## src/rtl/guess_display_pkg.sv

```systemverilog
// ---------------------------------------------------------------------------
// guess_display_pkg
//   Shared types and constants for the guess display stage.
//   - state_t    : display FSM states (IDLE, WAIT, PLAY, WON)
//   - SEG_LUT    : 16-entry active-low {g,f,e,d,c,b,a} glyph table, 0..F
//   - SEG_BLANK  : all segments off
//   - seg_encode : nibble -> glyph helper
// ---------------------------------------------------------------------------
package guess_display_pkg;

  typedef enum logic [1:0] {
    S_IDLE = 2'd0,  // no guess evaluated yet
    S_WAIT = 2'd1,  // guess latched, waiting for the game core flags
    S_PLAY = 2'd2,  // at least one over/under result seen
    S_WON  = 2'd3   // equal seen; display frozen, equal LED blinks
  } state_t;

  // Index 0 is the leftmost element thanks to the [0:15] range.
  localparam logic [0:15][6:0] SEG_LUT = {
    7'h40, 7'h79, 7'h24, 7'h30,  // 0 1 2 3
    7'h19, 7'h12, 7'h02, 7'h78,  // 4 5 6 7
    7'h00, 7'h10, 7'h08, 7'h03,  // 8 9 A b
    7'h46, 7'h21, 7'h06, 7'h0E   // C d E F
  };

  localparam logic [6:0] SEG_BLANK = 7'h7F;

  function automatic logic [6:0] seg_encode(input logic [3:0] nibble);
    return SEG_LUT[nibble];
  endfunction

endpackage

```

## src/rtl/guess_display_hex7seg.sv

```systemverilog
// ---------------------------------------------------------------------------
// hex7seg
//   Combinational 4-bit to 7-segment decoder, active-low outputs.
//   Ports:
//     value  in  4  nibble to display
//     blank  in  1  force all segments off
//     seg    out 7  {g,f,e,d,c,b,a}, active-low
// ---------------------------------------------------------------------------
module hex7seg
  import guess_display_pkg::*;
(
  input  logic [3:0] value,
  input  logic       blank,
  output logic [6:0] seg
);

  always_comb begin
    seg = SEG_BLANK;
    if (!blank) begin
      seg = seg_encode(value);
    end
  end

endmodule

```

## src/rtl/guess_display.sv

```systemverilog
// ---------------------------------------------------------------------------
// guess_display
//   Display stage for the number-guessing game. Latches each entered guess,
//   waits FLAG_DELAY cycles for the game core to publish its result flags,
//   then counts the attempt (BCD, saturating) and lights the result LED.
//   Once the guess is correct everything freezes and led_equal blinks.
//
//   Ports:
//     clk, reset          clock, synchronous active-high reset
//     enter               raw enter level (rising edge starts a guess)
//     guess[7:0]          current guess value
//     dp_over/under/equal game core result flags
//     hex0, hex1          latched guess, low / high nibble (blank until first)
//     hex2, hex3          attempt count, BCD ones / tens
//     led_over/led_under  last evaluated result
//     led_equal           won; blinks with half-period BLINK_CYCLES
//   All outputs come straight from registers.
// ---------------------------------------------------------------------------
module guess_display
  import guess_display_pkg::*;
#(
  parameter int FLAG_DELAY   = 2,         // 1..15
  parameter int BLINK_CYCLES = 25000000,  // >= 1
  parameter int MAX_ATTEMPTS = 99         // <= 99
) (
  input  logic       clk,
  input  logic       reset,
  input  logic       enter,
  input  logic [7:0] guess,
  input  logic       dp_over,
  input  logic       dp_under,
  input  logic       dp_equal,
  output logic [6:0] hex0,
  output logic [6:0] hex1,
  output logic [6:0] hex2,
  output logic [6:0] hex3,
  output logic       led_over,
  output logic       led_under,
  output logic       led_equal
);

  // The counter is loaded with FLAG_DELAY-1 on the edge cycle and the flags
  // are sampled when it reads zero, i.e. exactly FLAG_DELAY cycles after
  // the edge was detected.
  localparam logic [3:0] DELAY_LOAD = 4'(FLAG_DELAY - 1);

  localparam int BLINK_W = (BLINK_CYCLES > 1) ? $clog2(BLINK_CYCLES) : 1;
  localparam logic [BLINK_W-1:0] BLINK_LAST = BLINK_W'(BLINK_CYCLES - 1);

  localparam logic [3:0] MAX_TENS = 4'(MAX_ATTEMPTS / 10);
  localparam logic [3:0] MAX_ONES = 4'(MAX_ATTEMPTS % 10);

  // -------------------------------------------------------------------------
  // State
  // -------------------------------------------------------------------------
  logic               enter_q_reg;
  state_t             state_reg,     state_next;
  state_t             prev_reg,      prev_next;      // state to resume on bad flags
  logic [3:0]         delay_reg,     delay_next;
  logic [7:0]         guess_reg,     guess_next;
  logic               shown_reg,     shown_next;     // a guess has been latched
  logic [3:0]         ones_reg,      ones_next;
  logic [3:0]         tens_reg,      tens_next;
  logic               led_over_reg,  led_over_next;
  logic               led_under_reg, led_under_next;
  logic               led_equal_reg, led_equal_next;
  logic [BLINK_W-1:0] blink_cnt_reg, blink_cnt_next;
  logic [6:0]         hex_reg [4];

  logic enter_edge;
  logic flags_one_hot;
  logic at_max;

  assign enter_edge    = enter & ~enter_q_reg;
  assign flags_one_hot = $onehot({dp_over, dp_under, dp_equal});
  assign at_max        = (tens_reg == MAX_TENS) && (ones_reg == MAX_ONES);

  // -------------------------------------------------------------------------
  // Next-state logic
  // -------------------------------------------------------------------------
  always_comb begin
    state_next     = state_reg;
    prev_next      = prev_reg;
    delay_next     = delay_reg;
    guess_next     = guess_reg;
    shown_next     = shown_reg;
    ones_next      = ones_reg;
    tens_next      = tens_reg;
    led_over_next  = led_over_reg;
    led_under_next = led_under_reg;
    led_equal_next = led_equal_reg;
    blink_cnt_next = blink_cnt_reg;

    case (state_reg)
      S_IDLE, S_PLAY: begin
        if (enter_edge) begin
          guess_next = guess;
          shown_next = 1'b1;
          delay_next = DELAY_LOAD;
          prev_next  = state_reg;
          state_next = S_WAIT;
        end
      end

      S_WAIT: begin
        // Enter edges are deliberately not looked at here.
        if (delay_reg != 4'd0) begin
          delay_next = delay_reg - 4'd1;
        end else if (flags_one_hot) begin
          if (!at_max) begin
            if (ones_reg == 4'd9) begin
              ones_next = 4'd0;
              tens_next = tens_reg + 4'd1;
            end else begin
              ones_next = ones_reg + 4'd1;
            end
          end
          led_over_next  = dp_over;
          led_under_next = dp_under;
          led_equal_next = dp_equal;
          blink_cnt_next = '0;
          state_next     = dp_equal ? S_WON : S_PLAY;
        end else begin
          // Ambiguous result: nothing counted, LEDs untouched.
          state_next = prev_reg;
        end
      end

      S_WON: begin
        if (blink_cnt_reg == BLINK_LAST) begin
          blink_cnt_next = '0;
          led_equal_next = ~led_equal_reg;
        end else begin
          blink_cnt_next = blink_cnt_reg + BLINK_W'(1);
        end
      end

      default: state_next = S_IDLE;
    endcase
  end

  // -------------------------------------------------------------------------
  // Registers
  // -------------------------------------------------------------------------
  always_ff @(posedge clk) begin
    if (reset) begin
      enter_q_reg   <= 1'b0;
      state_reg     <= S_IDLE;
      prev_reg      <= S_IDLE;
      delay_reg     <= 4'd0;
      guess_reg     <= 8'h00;
      shown_reg     <= 1'b0;
      ones_reg      <= 4'd0;
      tens_reg      <= 4'd0;
      led_over_reg  <= 1'b0;
      led_under_reg <= 1'b0;
      led_equal_reg <= 1'b0;
      blink_cnt_reg <= '0;
    end else begin
      enter_q_reg   <= enter;
      state_reg     <= state_next;
      prev_reg      <= prev_next;
      delay_reg     <= delay_next;
      guess_reg     <= guess_next;
      shown_reg     <= shown_next;
      ones_reg      <= ones_next;
      tens_reg      <= tens_next;
      led_over_reg  <= led_over_next;
      led_under_reg <= led_under_next;
      led_equal_reg <= led_equal_next;
      blink_cnt_reg <= blink_cnt_next;
    end
  end

  // -------------------------------------------------------------------------
  // Segment outputs: decode the next values and register the glyphs so the
  // pins are flop-driven while still showing a new guess one cycle after
  // its edge.
  // -------------------------------------------------------------------------
  logic [3:0] digit_next [4];
  logic       blank_next [4];
  logic [6:0] seg_next   [4];

  assign digit_next[0] = guess_next[3:0];
  assign digit_next[1] = guess_next[7:4];
  assign digit_next[2] = ones_next;
  assign digit_next[3] = tens_next;
  assign blank_next[0] = ~shown_next;
  assign blank_next[1] = ~shown_next;
  assign blank_next[2] = 1'b0;
  assign blank_next[3] = 1'b0;

  generate
    for (genvar gi = 0; gi < 4; gi++) begin : g_digit
      // Guess digits reset blank, attempt digits reset to "0".
      localparam logic [6:0] RESET_GLYPH = (gi < 2) ? SEG_BLANK : SEG_LUT[0];

      hex7seg u_dec (
        .value (digit_next[gi]),
        .blank (blank_next[gi]),
        .seg   (seg_next[gi])
      );

      always_ff @(posedge clk) begin
        if (reset) begin
          hex_reg[gi] <= RESET_GLYPH;
        end else begin
          hex_reg[gi] <= seg_next[gi];
        end
      end
    end
  endgenerate

  assign hex0      = hex_reg[0];
  assign hex1      = hex_reg[1];
  assign hex2      = hex_reg[2];
  assign hex3      = hex_reg[3];
  assign led_over  = led_over_reg;
  assign led_under = led_under_reg;
  assign led_equal = led_equal_reg;

endmodule

```

## config.mk

```make
export PLATFORM = ihp-sg13g2
export DESIGN_NAME = guess_display
export DESIGN_NICKNAME = d
export VERILOG_FILES = /design/src/rtl/guess_display_pkg.sv /design/src/rtl/guess_display_hex7seg.sv /design/src/rtl/guess_display.sv
export SDC_FILE = /design/constraint.sdc
export NUM_CORES = 1
export LEC_CHECK = 0
export BUFFER_PORTS_ARGS = -buffer_cell sg13g2_buf_4
export CORE_ASPECT_RATIO = 0.7
export CORE_MARGIN = 25
export CORE_UTILIZATION = 45
export CTS_CLUSTER_SIZE = 8
export DETAILED_ROUTE_END_ITERATION = 16
export GPL_ROUTABILITY_DRIVEN = 0
export PLACE_DENSITY = 0.68
export SLEW_MARGIN = 40
export SYNTH_ARGS = -nofsm -noshare
export SYNTH_HDL_FRONTEND = slang
export SYNTH_SLANG_ARGS = --single-unit
```

## constraint.sdc

```tcl
create_clock -name clk -period 1.6 [get_ports clk]
set_clock_uncertainty 0.1 [all_clocks]
set_input_delay 0.16 -clock clk [delete_from_list [all_inputs] [get_ports clk]]
set_output_delay 0.16 -clock clk [all_outputs]
set_load 0.05 [all_outputs]
```

After elaboration in Yosys (flattened, before gate mapping)

Memories as Yosys holds them, arrays and structs flattened.
Index checks and enable logic that the tools add are counted.

Flip-flop bits (word level): 54
Bits in latches: 0
Memory bits (writable): 28
ROM bits: 448
Input bits: 14
Output and inout bits: 31
Logic and storage cells: 110
Memories kept: 5

Memories:

| memory           | depth | bits a word | read ports | clocked after memory_dff | write ports | line                    | source |
|---|---|---|---|---|---|---|---|
| (name not given) | 16    | 7           | 1          | 0                        | 0           | guess_display_pkg.sv:29 | `return SEG_LUT[nibble];` |
| (name not given) | 16    | 7           | 1          | 0                        | 0           | guess_display_pkg.sv:29 |  |
| (name not given) | 16    | 7           | 1          | 0                        | 0           | guess_display_pkg.sv:29 |  |
| (name not given) | 16    | 7           | 1          | 0                        | 0           | guess_display_pkg.sv:29 |  |
| hex_reg          | 4     | 7           | 4          | 0                        | 4           | guess_display.sv:68     | `logic [6:0] hex_reg [4];` |

Add/subtract/negate cells: 6
Multiply operators: 0
Divide/modulo/power cells: 0
Magnitude comparators: 4
Eq/ne operators: 12
Shifts and indexed selects: 0
Multiplexer cells: 47
Bitwise logic cells: 12
Reduce and logical (&&, ||, !) cells: 12

Operators by type and width:

| cell                    | count |
|---|---|
| $mux W7                 | 14 |
| $mux W25                | 3 |
| $pmux W25 S2            | 1 |
| $mux W4                 | 12 |
| $add A25 B1 Y25 const B | 1 |
| $eq A25 B25 Y1 const B  | 1 |
| $ge A5 B5 Y1 const B    | 4 |
| $not A4 Y5              | 4 |
| $mux W8                 | 2 |
| $reduce_and A3 Y1       | 4 |
| $ne A2 B2 Y1 const B    | 5 |
| $mux W1                 | 9 |
| $add A4 B1 Y4 const B   | 2 |
| $eq A4 B4 Y1 const B    | 2 |
| $pmux W4 S2             | 1 |
| $mux W2                 | 3 |
| $eq A2 B1 Y1 const B    | 2 |
| $eq A2 B2 Y1 const B    | 2 |
| $or A1 B1 Y1            | 4 |
| $pmux W2 S2             | 1 |
| $reduce_and A4 Y1       | 1 |
| $reduce_bool A2 Y1      | 2 |
| $reduce_bool A4 Y1      | 1 |
| $sub A4 B1 Y4 const B   | 1 |
| 9 further kinds         | 11 |

Longest topological paths before layout

Gate-level depths: netlist of the first run.

Word-level depth: 11
Gate-level depth with buffers: 11

Hierarchy

From an unflattened synthesis of the first run, not the netlist that was laid out.

Cell total of the unflattened synthesis: 598
Area, all modules: 9111.2 um^2

Modules (own cells, without submodules):

| module                          | instances | cells each | area an instance (um^2) | sequential area each (um^2) |
|---|---|---|---|---|
| guess_display                   | 1         | 430        | 7391.5                  | 4017.1 |
| hex7seg at g_digit[0].u_dec ... | 3         | 42         | 409.9                   | 0.0 |
| hex7seg at g_digit[1].u_dec     | 1         | 42         | 489.9                   | 0.0 |

Worst setup path before layout of the first run

Ideal clock, no wire load.

Kind: flip-flop to flip-flop
Start point: register delay_reg[0]
End point: memory hex_reg[3][1]
Setup time: 0.134 ns
Data arrival time: 1.256 ns
Required time: 1.366 ns
Path slack: 0.110 ns
Stages on the path, launching flop included: 10
Buffers on the path: 2
Period minus slack after synthesis: 1.490 ns
Path through: dfrbpq_1 > nor4_2 > and2_1 > buf_8 > nand4_1 > buf_4 > xnor2_1 > a21oi_1 > nor2_1 > nor4_2

RTL lines:

| element                | line                 | source |
|---|---|---|
| start, declared        | guess_display.sv:59  | `logic [3:0] delay_reg, delay_next;` |
| start signal, assigned | guess_display.sv:163 | `delay_reg <= delay_next;` |
| end, declared          | guess_display.sv:68  |  |

==> results.json, run 1 <==
{
  "final_area_sq_mm": 0.0110,
  "worst_slew_pin_slew_ns": 0.298,
  "power.share.clock_pct": 38.8,
  "power.density_mw_per_mm2": 521,
  "synth_area_per_cell_sq_um": 15.3,
  "dieArea_sq_mm": 0.0355,
  "tapCellCount": 0,
  "hold_depth": 4,
  "synthCells": 559,
  "synth-seq-cells": 82,
  "io_pins": 45,
  "fin_crit_ns": 1.52,
  "p_leak_nw": 536,
  "seqPwrFrac_pct": 50.1,
  "fmax_mhz": 657,
  "use_metal3_pct": 10.2,
  "rr_worst_depth": 9,
  "clock_latency_ns": 0.30,
  "hold_viol_final": 0,
  "status": "finished with violations",
  "startpoint_type": "flop",
  "yosysTopAreaCell": "dfrbpq_1",
  "clockBufferDepth": 2,
  "wl_metal4_um": 527,
  "num-fill-cells": 1027,
  "drt-pass1-iter-count": 4,
  "preCtsSetupSlack_ns": -0.00966,
  "endpoint_kind": "flop",
  "max-cap-violations": 0,
  "core.rowCount": 30,
  "die_y_um": 165,
  "slew_headroom_pct": 88.1,
  "drv_slew": 0,
  "drc": 0,
  "finalWirelength_mm": 16.2,
  "diodes": 0,
  "synth_ff_type": "dfrbpq_1",
  "cts-root-buf": "buf_8",
  "drive_gt1_share_pct": 12.6,
  "ys_types": 35,
  "hold_class": "in2reg",
  "area_growth_pct": 28.2,
  "initial_core_util_pct": 46.0,
  "grt_use_metal4_pct": 0.0891,
  "ant_nets": 0,
  "io_buffers": 44,
  "drv_fanout": 1,
  "antenna_found_initial": 0,
  "grt_pass1_vias": 4315,
  "fin_ws_ns": 0.0782,
  "grt_usage_pct": 6.39,
  "synth_seq_area_share_pct": 46.9,
  "grt_pass1_wl_mm": 26.6,
  "grt_max_degree": 17,
  "drtIter0Drc": 358,
  "worstPathRequired_ns": 1.66,
  "fin_crit_sh_pct": 95.1,
  "p_int_mw": 4.61,
  "gr-max-usage-layer": "Metal2",
  "peakVddDrop_mv": 6.25,
  "synthTopCellsByArea": "dfrbpq_1, nor2_1, a21oi_1",
  "route.metal3.wl_mm": 7.10,
  "p_sw_share_pct": 19.3,
  "use_metal2_pct": 15.9,
  "arrival_ns": 1.58,
  "metal2_length_mm": 8.61,
  "setup_viol": 0,
  "routedWlPerCell_um": 21.5,
  "num_vias": 4334,
  "largest_register_ffs": 28,
  "netlist_area_sq_mm": 0.00856,
  "worstSetupPathType": "reg2reg",
  "dp_hpwl_mm": 12.5,
  "overflow": 0,
  "multi_input_area_sq_mm": 0.00404,
  "yosysWarnings": 1,
  "die_w_um": 215,
  "clkTransAtPathRegs_ns": 0.03,
  "coreArea_sq_mm": 0.0186,
  "setup_tns_ns": 0,
  "final_nets": 758,
  "regArea_sq_mm": 0.00402,
  "p_switching_mw": 1.10,
  "synth_top_area_share_pct": 46.9,
  "violations": "fanout limit",
  "crit_path_max_fanout": 5,
  "cts_buffers": 17,
  "cts_tree": "built",
  "p_comb_share_pct": 11.1,
  "place_area_sq_mm": 0.00990,
  "clkSinkCount": 82,
  "htree_levels": 4,
  "routed_via_density": 5.73
}
==> synth_stat cells, types with 13 or more instances <==
master and count:
o21ai_1 49, xnor2_1 15, a21oi_1 55, nand3_1 24, inv_1 25, a22oi_1 14
nand2_1 37, buf_1 28, and2_1 23, mux2_1 13, dfrbpq_1 82, nor2_1 73
==> stage by stage <==
step | cells | power (mW) | hold slack (ns) | utilization (%)
floorplan | 640 | 3.32 | 0.150 | -
global placement | 705 | 3.48 | 0.189 | 53.2
detailed placement | 705 | 3.50 | 0.192 | 53.2
CTS | 741 | 5.75 | 0.0516 | 58.1
global route | 756 | 5.92 | 0.0651 | 59.0
finish | 756 | 5.71 | 0.0699 | 59.0
==> layout by cell type, fill, tap and decap left out, types with 14 or more instances in the layout <==
cell type  count
buf_1         65
and2_1        22
buf_16        16
tiehi         82
dfrbpq_1      81
nand3_1       24
nand2_1       36
o21ai_1       49
a21oi_1       54
buf_4         46
inv_1         39
xnor2_1       15
nor2_1        73
a22oi_1       14
==> power groups by stage <==
| stage | registers [mW] | clock network, mW | logic [mW] |
|---|---|---|---|
| global route | 2.87 | 2.36 | 0.697 |
| global placement | 2.89 | 0 | 0.597 |
| detailed placement | 2.89 | 0 | 0.609 |
| floorplan | 2.97 | 0 | 0.346 |
| finish | 2.86 | 2.22 | 0.634 |
| CTS | 2.86 | 2.26 | 0.620 |
==> timing repair <==
item / 4_1_cts / 5_1_grt
resized for setup: 0 / 13
endpoints found under the setup margin: 0 / 25
hold buffers: 5 / 0
hold endpoints to repair: 9 / 0
setup buffers: 0 / 15
==> worst max-delay path, cell delays in order, from the launching register on <==
cell	delay, ns
dfrbpq_1	0.19
nor4_2	0.17
and2_2	0.18
nand4_1	0.14
buf_4	0.12
xnor2_1	0.14
buf_1	0.11
a21oi_1	0.08
nor2_1	0.05
nor4_2	0.11
==> final timing paths <==
path / start / end / slack (ns)
setup / recovery: delay_reg[2] / hex_reg[3][1] / 0.08
setup reg to reg: delay_reg[2] / hex_reg[3][1] / 0.08
hold reg to reg: prev_reg[0] / prev_reg[0] / 0.20
hold / removal: guess[1] / guess_reg[1] / 0.07
==> layout make-up <==
cell class | instances | share of cell area (%)
sequential | 82 | 36.6
clock inverter | 14 | 0.694
tie | 82 | 5.42
timing repair buffer | 128 | 12.4
clock buffer | 17 | 6.83
inverter | 25 | 1.24
multi-input combinational | 408 | 36.8
==> layer usage <==
metal   vias up  share of wire (%)
Metal5        -                  0
Metal1     2287                  -
Metal3      135                 44
Metal2     1912                 53
Metal4        0                3.2
==> logic make-up after synthesis <==
kind of cell	count (synthesis)	synth area share (%)
xor+xnor	20	3.39
buf+inv	68	6.29
mux	14	2.99
simple gates	240	25.0
compound gates	134	15.4
flops	82	46.9
other cells	1	0.0848
(Power assumes the default switching activity.)
==> run 2, diff against run 1 <==
PLACE_DENSITY = 0.7   (was 0.68)
==> run 2 against run 1 <==
Effect of this change: the flow still finishes with violations (fanout limit); routed wire length decreased by 3.5%; die area is the same; setup slack worse by 0.0040 ns; power shrank 0.54%; critical path depth did not move; core utilization fell by 0.19 points; worst hold slack better by 0.0033 ns; flip-flop and latch count stayed put; cell count is 0.13% lower; first-iteration DRC count shrank 25%; clock power is essentially flat; critical path type is now in2reg; highest routed layer is now Metal5.
==> results.json, run 2 (synthesized netlist as in run 1, its figures left out) <==
{
  "status": "finished with violations",
  "violations": "fanout limit",
  "routedWlPerCell_um": 20.8,
  "hold_end": "guess_reg[1]",
  "clkTransAtPathRegs_ns": 0.03,
  "drc": 0,
  "area_growth_pct": 27.7,
  "hold_depth": 4,
  "peakVddDrop_mv": 18.2,
  "dieArea_sq_mm": 0.0355,
  "power.density_mw_per_mm2": 520,
  "io_buffers": 44,
  "p_leak_nw": 533,
  "rr_worst_depth": 10,
  "drv_slew": 0,
  "grt_usage_pct": 6.08,
  "hold_viol_final": 0,
  "startpoint_type": "input port",
  "initial_core_util_pct": 46.0,
  "cts-root-buf": "buf_8",
  "worst_slew_pin_slew_ns": 0.222,
  "r2r-start": "delay_reg[2]",
  "cts_buffers": 17,
  "clock_latency_ns": 0.29,
  "cts_tree": "built",
  "r2r-end": "hex_reg[3][6]",
  "routed_via_density": 5.61,
  "setup_viol": 0,
  "slew_headroom_pct": 91.1,
  "max-cap-violations": 0,
  "ant_nets": 0,
  "worstSetupPathType": "in2reg",
  "arrival_ns": 1.59,
  "overflow": 0,
  "fin_crit_sh_pct": 95.4,
  "drive_gt1_share_pct": 11.0,
  "grt_max_degree": 17,
  "num_vias": 4235,
  "grt_pass1_wl_mm": 25.6,
  "clockBufferDepth": 2,
  "final_area_sq_mm": 0.0109,
  "finalWirelength_mm": 15.7,
  "die_y_um": 165,
  "crit_path_max_fanout": 8,
  "dp_hpwl_mm": 12.2,
  "hold_path_startpoint": "guess[1]",
  "drtIter0Drc": 267,
  "fmax_mhz": 655,
  "final_nets": 757,
  "io_pins": 45,
  "grt_pass1_vias": 4360,
  "fin_crit_ns": 1.53,
  "coreArea_sq_mm": 0.0186,
  "setup_tns_ns": 0,
  "clkSinkCount": 82,
  "rsz0062_at_grt": "no",
  "worstPathRequired_ns": 1.67,
  "largest_register_ffs": 28,
  "layout_common_cells": "dfrbpq_1, tiehi, nor2_1, buf_1, a21oi_1",
  "endpoint_kind": "flop",
  "place_area_sq_mm": 0.00995,
  "drt-pass1-iter-count": 7,
  "drv_fanout": 1,
  "core.rowCount": 30,
  "diodes": 0,
  "tapCellCount": 0,
  "die_w_um": 215,
  "power.total_mw": 5.68,
  "htree_levels": 4,
  "hold_class": "in2reg",
  "reg2reg_setup_slack_ns": 0.10,
  "antenna_found_initial": 0
}
run 2: repair_timing:
item                                   4_1_cts  5_1_grt
endpoints found under the hold margin        5        0
hold buffers                                 4        0
resized for setup                            0        8
setup buffers                                0        8
setup endpoints to repair                    0       29
run 2: worst max path at each step:
stage / startpoint / end / slack, ns
floorplan: delay_reg[0] / hex_reg[3][1] / 0.11
global placement: dp_over / blink_cnt_reg[5] / 0.06
detailed placement: blink_cnt_reg[1] / blink_cnt_reg[24] / 0.04
CTS: blink_cnt_reg[1] / blink_cnt_reg[24] / 0.02
global route: delay_reg[2] / hex_reg[2][3] / 0.001
finish: dp_under / blink_cnt_reg[1] / 0.07
run 2: per-layer routing:
| layer | vias up | GRT usage [%] | wire length (um) |
|---|---|---|---|
| Metal4 | 2 | 0.0382 | 407 |
| Metal2 | 1851 | 14.6 | 8130 |
| Metal1 | 2292 | - | - |
| Metal5 | - | 0 | 17 |
| Metal3 | 90 | 10.1 | 7130 |
run 2: critical path: stages:
cell and delay [ns]:
dlygate4sd3_1 0.36, buf_4 0.09, mux2_1 0.22, a21oi_1 0.13, nand2b_1 0.17, buf_1 0.15
buf_1 0.13, o21ai_1 0.11, a21oi_1 0.07
run 2: where the power goes:
part	switching [mW]	total [mW]	internal, mW
Clock	0.668	2.19	1.52
Combinational	0.383	0.629	0.246
Sequential	0.0213	2.87	2.84
run 2: area by class of cell:
class,instances,area [sq um]
sequential,82,4020
timing repair buffer,127,1330
clock inverter,14,76.2
fill,1043,7680
multi-input combinational,408,4040
clock buffer,17,749
tie,82,595
inverter,25,136
run 2: metrics by stage:
stage	cells	setup WS [ns]	utilization, %	hold slack (ns)
final	755	0.0742	58.8	0.0732
after floorplan	640	0.110	-	0.150
after detailed placement	712	0.0449	53.4	0.192
after global routing	755	0.00120	58.8	0.0876
after CTS	747	0.0243	58.2	0.0644
after global placement	712	0.0598	53.4	0.191
==> run 3, diff against run 2 <==
CORE_ASPECT_RATIO = default   (was 0.7)
==> run 3 against run 2 <==
Effect of this change: the run still ends with fanout limit unresolved; sequential power hardly changed; first-iteration DRC count rose by 8.2%; highest routed layer unchanged; sequential share of layout area rose by 1.4 points; critical path type unchanged; non-clock buffer count fell by 4; cell count down 0.53%; setup slack got worse by 0.0093 ns; via count increased by 2.1%.
==> results.json, run 3 (synthesized netlist as in run 1, its figures left out) <==
{
  "status": "finished with violations",
  "violations": "fanout limit",
  "hold_path_startpoint": "guess[1]",
  "cp_top_family": "buffers and inverters",
  "io_buffers": 44,
  "diodes": 0,
  "grt_pass1_wl_mm": 26.8,
  "drtIter0Drc": 289,
  "fmax_mhz": 651,
  "routed_via_density": 5.76,
  "hold_depth": 4,
  "fin_crit_sh_pct": 95.9,
  "fin_crit_ns": 1.54,
  "crit_path_max_fanout": 6,
  "layout_common_cells": "dfrbpq_1, tiehi, nor2_1, buf_1, a21oi_1",
  "crit_top_cell": "buf_1",
  "route.metal3.wl_mm": 6.33,
  "antenna_found_initial": 0,
  "hold_end": "guess_reg[1]",
  "reg2reg_setup_slack_ns": 0.07,
  "startpoint_type": "input port",
  "clkTransAtPathRegs_ns": 0.03,
  "peakVddDrop_mv": 4.32,
  "finalWirelength_mm": 16.2,
  "numPlacedInstances": 708,
  "top_layer": "Metal5",
  "drv_fanout": 1,
  "grt_max_degree": 17,
  "num_vias": 4326,
  "drive_gt1_share_pct": 12.0,
  "setup_viol": 0,
  "cts_buffers": 17,
  "preCtsSetupSlack_ns": 0.0308,
  "routedWlPerCell_um": 21.6,
  "worst_slew_pin_slew_ns": 0.311,
  "final_cell_count_no_fill": 751,
  "core.rowCount": 36,
  "final_nets": 753,
  "slowest_stage": "dlygate4sd3_1",
  "initial_core_util_pct": 45.8,
  "overflow": 0,
  "fin_ws_ns": 0.0649,
  "power.density_mw_per_mm2": 458,
  "hold_class": "in2reg",
  "wl_metal4_um": 653,
  "worstPathRequired_ns": 1.72,
  "slew_headroom_pct": 87.6,
  "clock_latency_ns": 0.34,
  "metal2_length_mm": 9.21,
  "tapCellCount": 0,
  "ant_nets": 0,
  "dp_hpwl_mm": 12.4,
  "largest_register_ffs": 28,
  "drt-pass1-iter-count": 4,
  "htree_levels": 4,
  "hold_slack_ns": 0.0256,
  "drc": 0,
  "p_leak_nw": 554,
  "worstSetupPathType": "in2reg",
  "hold_viol_final": 0,
  "worstPathCellList": "dlygate4sd3_1 -> buf_4 -> xor2_1 -> o21ai_1 -> buf_1 -> nor2_2 -> buf_1 -> nand2_1 -> nand3b_1 -> a221oi_1 -> nor2_1",
  "grt_pass1_vias": 4360,
  "dieArea_sq_mm": 0.0353,
  "die_w_um": 188,
  "r2r-end": "hex_reg[2][6]",
  "endpoint_kind": "flop",
  "die_y_um": 188,
  "path_buf_inv": 4,
  "num-fill-cells": 1059,
  "grt_usage_pct": 6.34,
  "clockBufferDepth": 2,
  "cts_tree": "built",
  "rr_worst_depth": 8,
  "drv_slew": 0,
  "r2r-start": "delay_reg[3]",
  "max-cap-violations": 0,
  "coreArea_sq_mm": 0.0187,
  "setup_tns_ns": 0,
  "cts-root-buf": "buf_4",
  "max_stage_delay_ns": 0.36,
  "arrival_ns": 1.65,
  "power.total_mw": 4.83,
  "clkSinkCount": 82,
  "area_growth_pct": 23.2,
  "io_pins": 45
}
[run 3: how the worst max path moves through the flow]
stage                     slack [ns]  cells after the start                end         start
after floorplan                 0.11                      9      hex_reg[3][1]  delay_reg[0]
after global routing           -0.01                      8      hex_reg[3][1]  delay_reg[3]
after CTS                       0.01                     10  blink_cnt_reg[18]       dp_over
after global placement          0.04                      9  blink_cnt_reg[18]      dp_equal
after detailed placement        0.03                      9  blink_cnt_reg[18]      dp_equal
final                           0.06                     11      hex_reg[2][0]       dp_over
[run 3: report_power, final]
part / total (mW) / switching (mW) / internal (mW)
sequential: 2.86 / 0.0215 / 2.84
clock: 1.35 / 0.570 / 0.781
combinational: 0.624 / 0.385 / 0.238
total: 4.83 / 0.977 / 3.86
[run 3: metal layers]
| layer | GRT usage (%) | vias up |
|---|---|---|
| Metal1 | - | 2280 |
| Metal2 | 17.1 | 1919 |
| Metal3 | 8.92 | 125 |
| Metal4 | 0.335 | 2 |
| Metal5 | 0 | - |
[run 3: repair_timing]
item / in CTS / in global routing
resized for setup: 0 / 16
setup buffers: 0 / 9
setup endpoints to repair: 0 / 33
hold endpoints to repair: 3 / 0
hold buffers: 3 / 0
[run 3: final cells by class]
class                   instances  area [sq um]  share of cell area, %
multi-input cells             408          4060                   38.4
flip-flops and latches         82          4020                   38.1
repair buffers                123          1280                   12.1
tie cells                      82           595                   5.64
clock buffers                  17           392                   3.72
inverters                      25           136                   1.29
clock inverters                14          76.2                  0.723
[run 3: worst min-delay path: cells and delay by family]
kind                   cells  cell delay (ns)
AND/OR/NAND/NOR            2             0.11
AO/OA/AOI/OAI              1             0.09
buffers and inverters      1             0.06
[run 3: metrics by stage]
stage / area [sq um] / util (%)
3_3_place_gp: 9900 / 53.0
3_5_place_dp: 9900 / 53.0
2_1_floorplan: 9150 / -
4_1_cts: 10400 / 55.7
6_report: 10500 / 56.5
5_1_grt: 10500 / 56.5
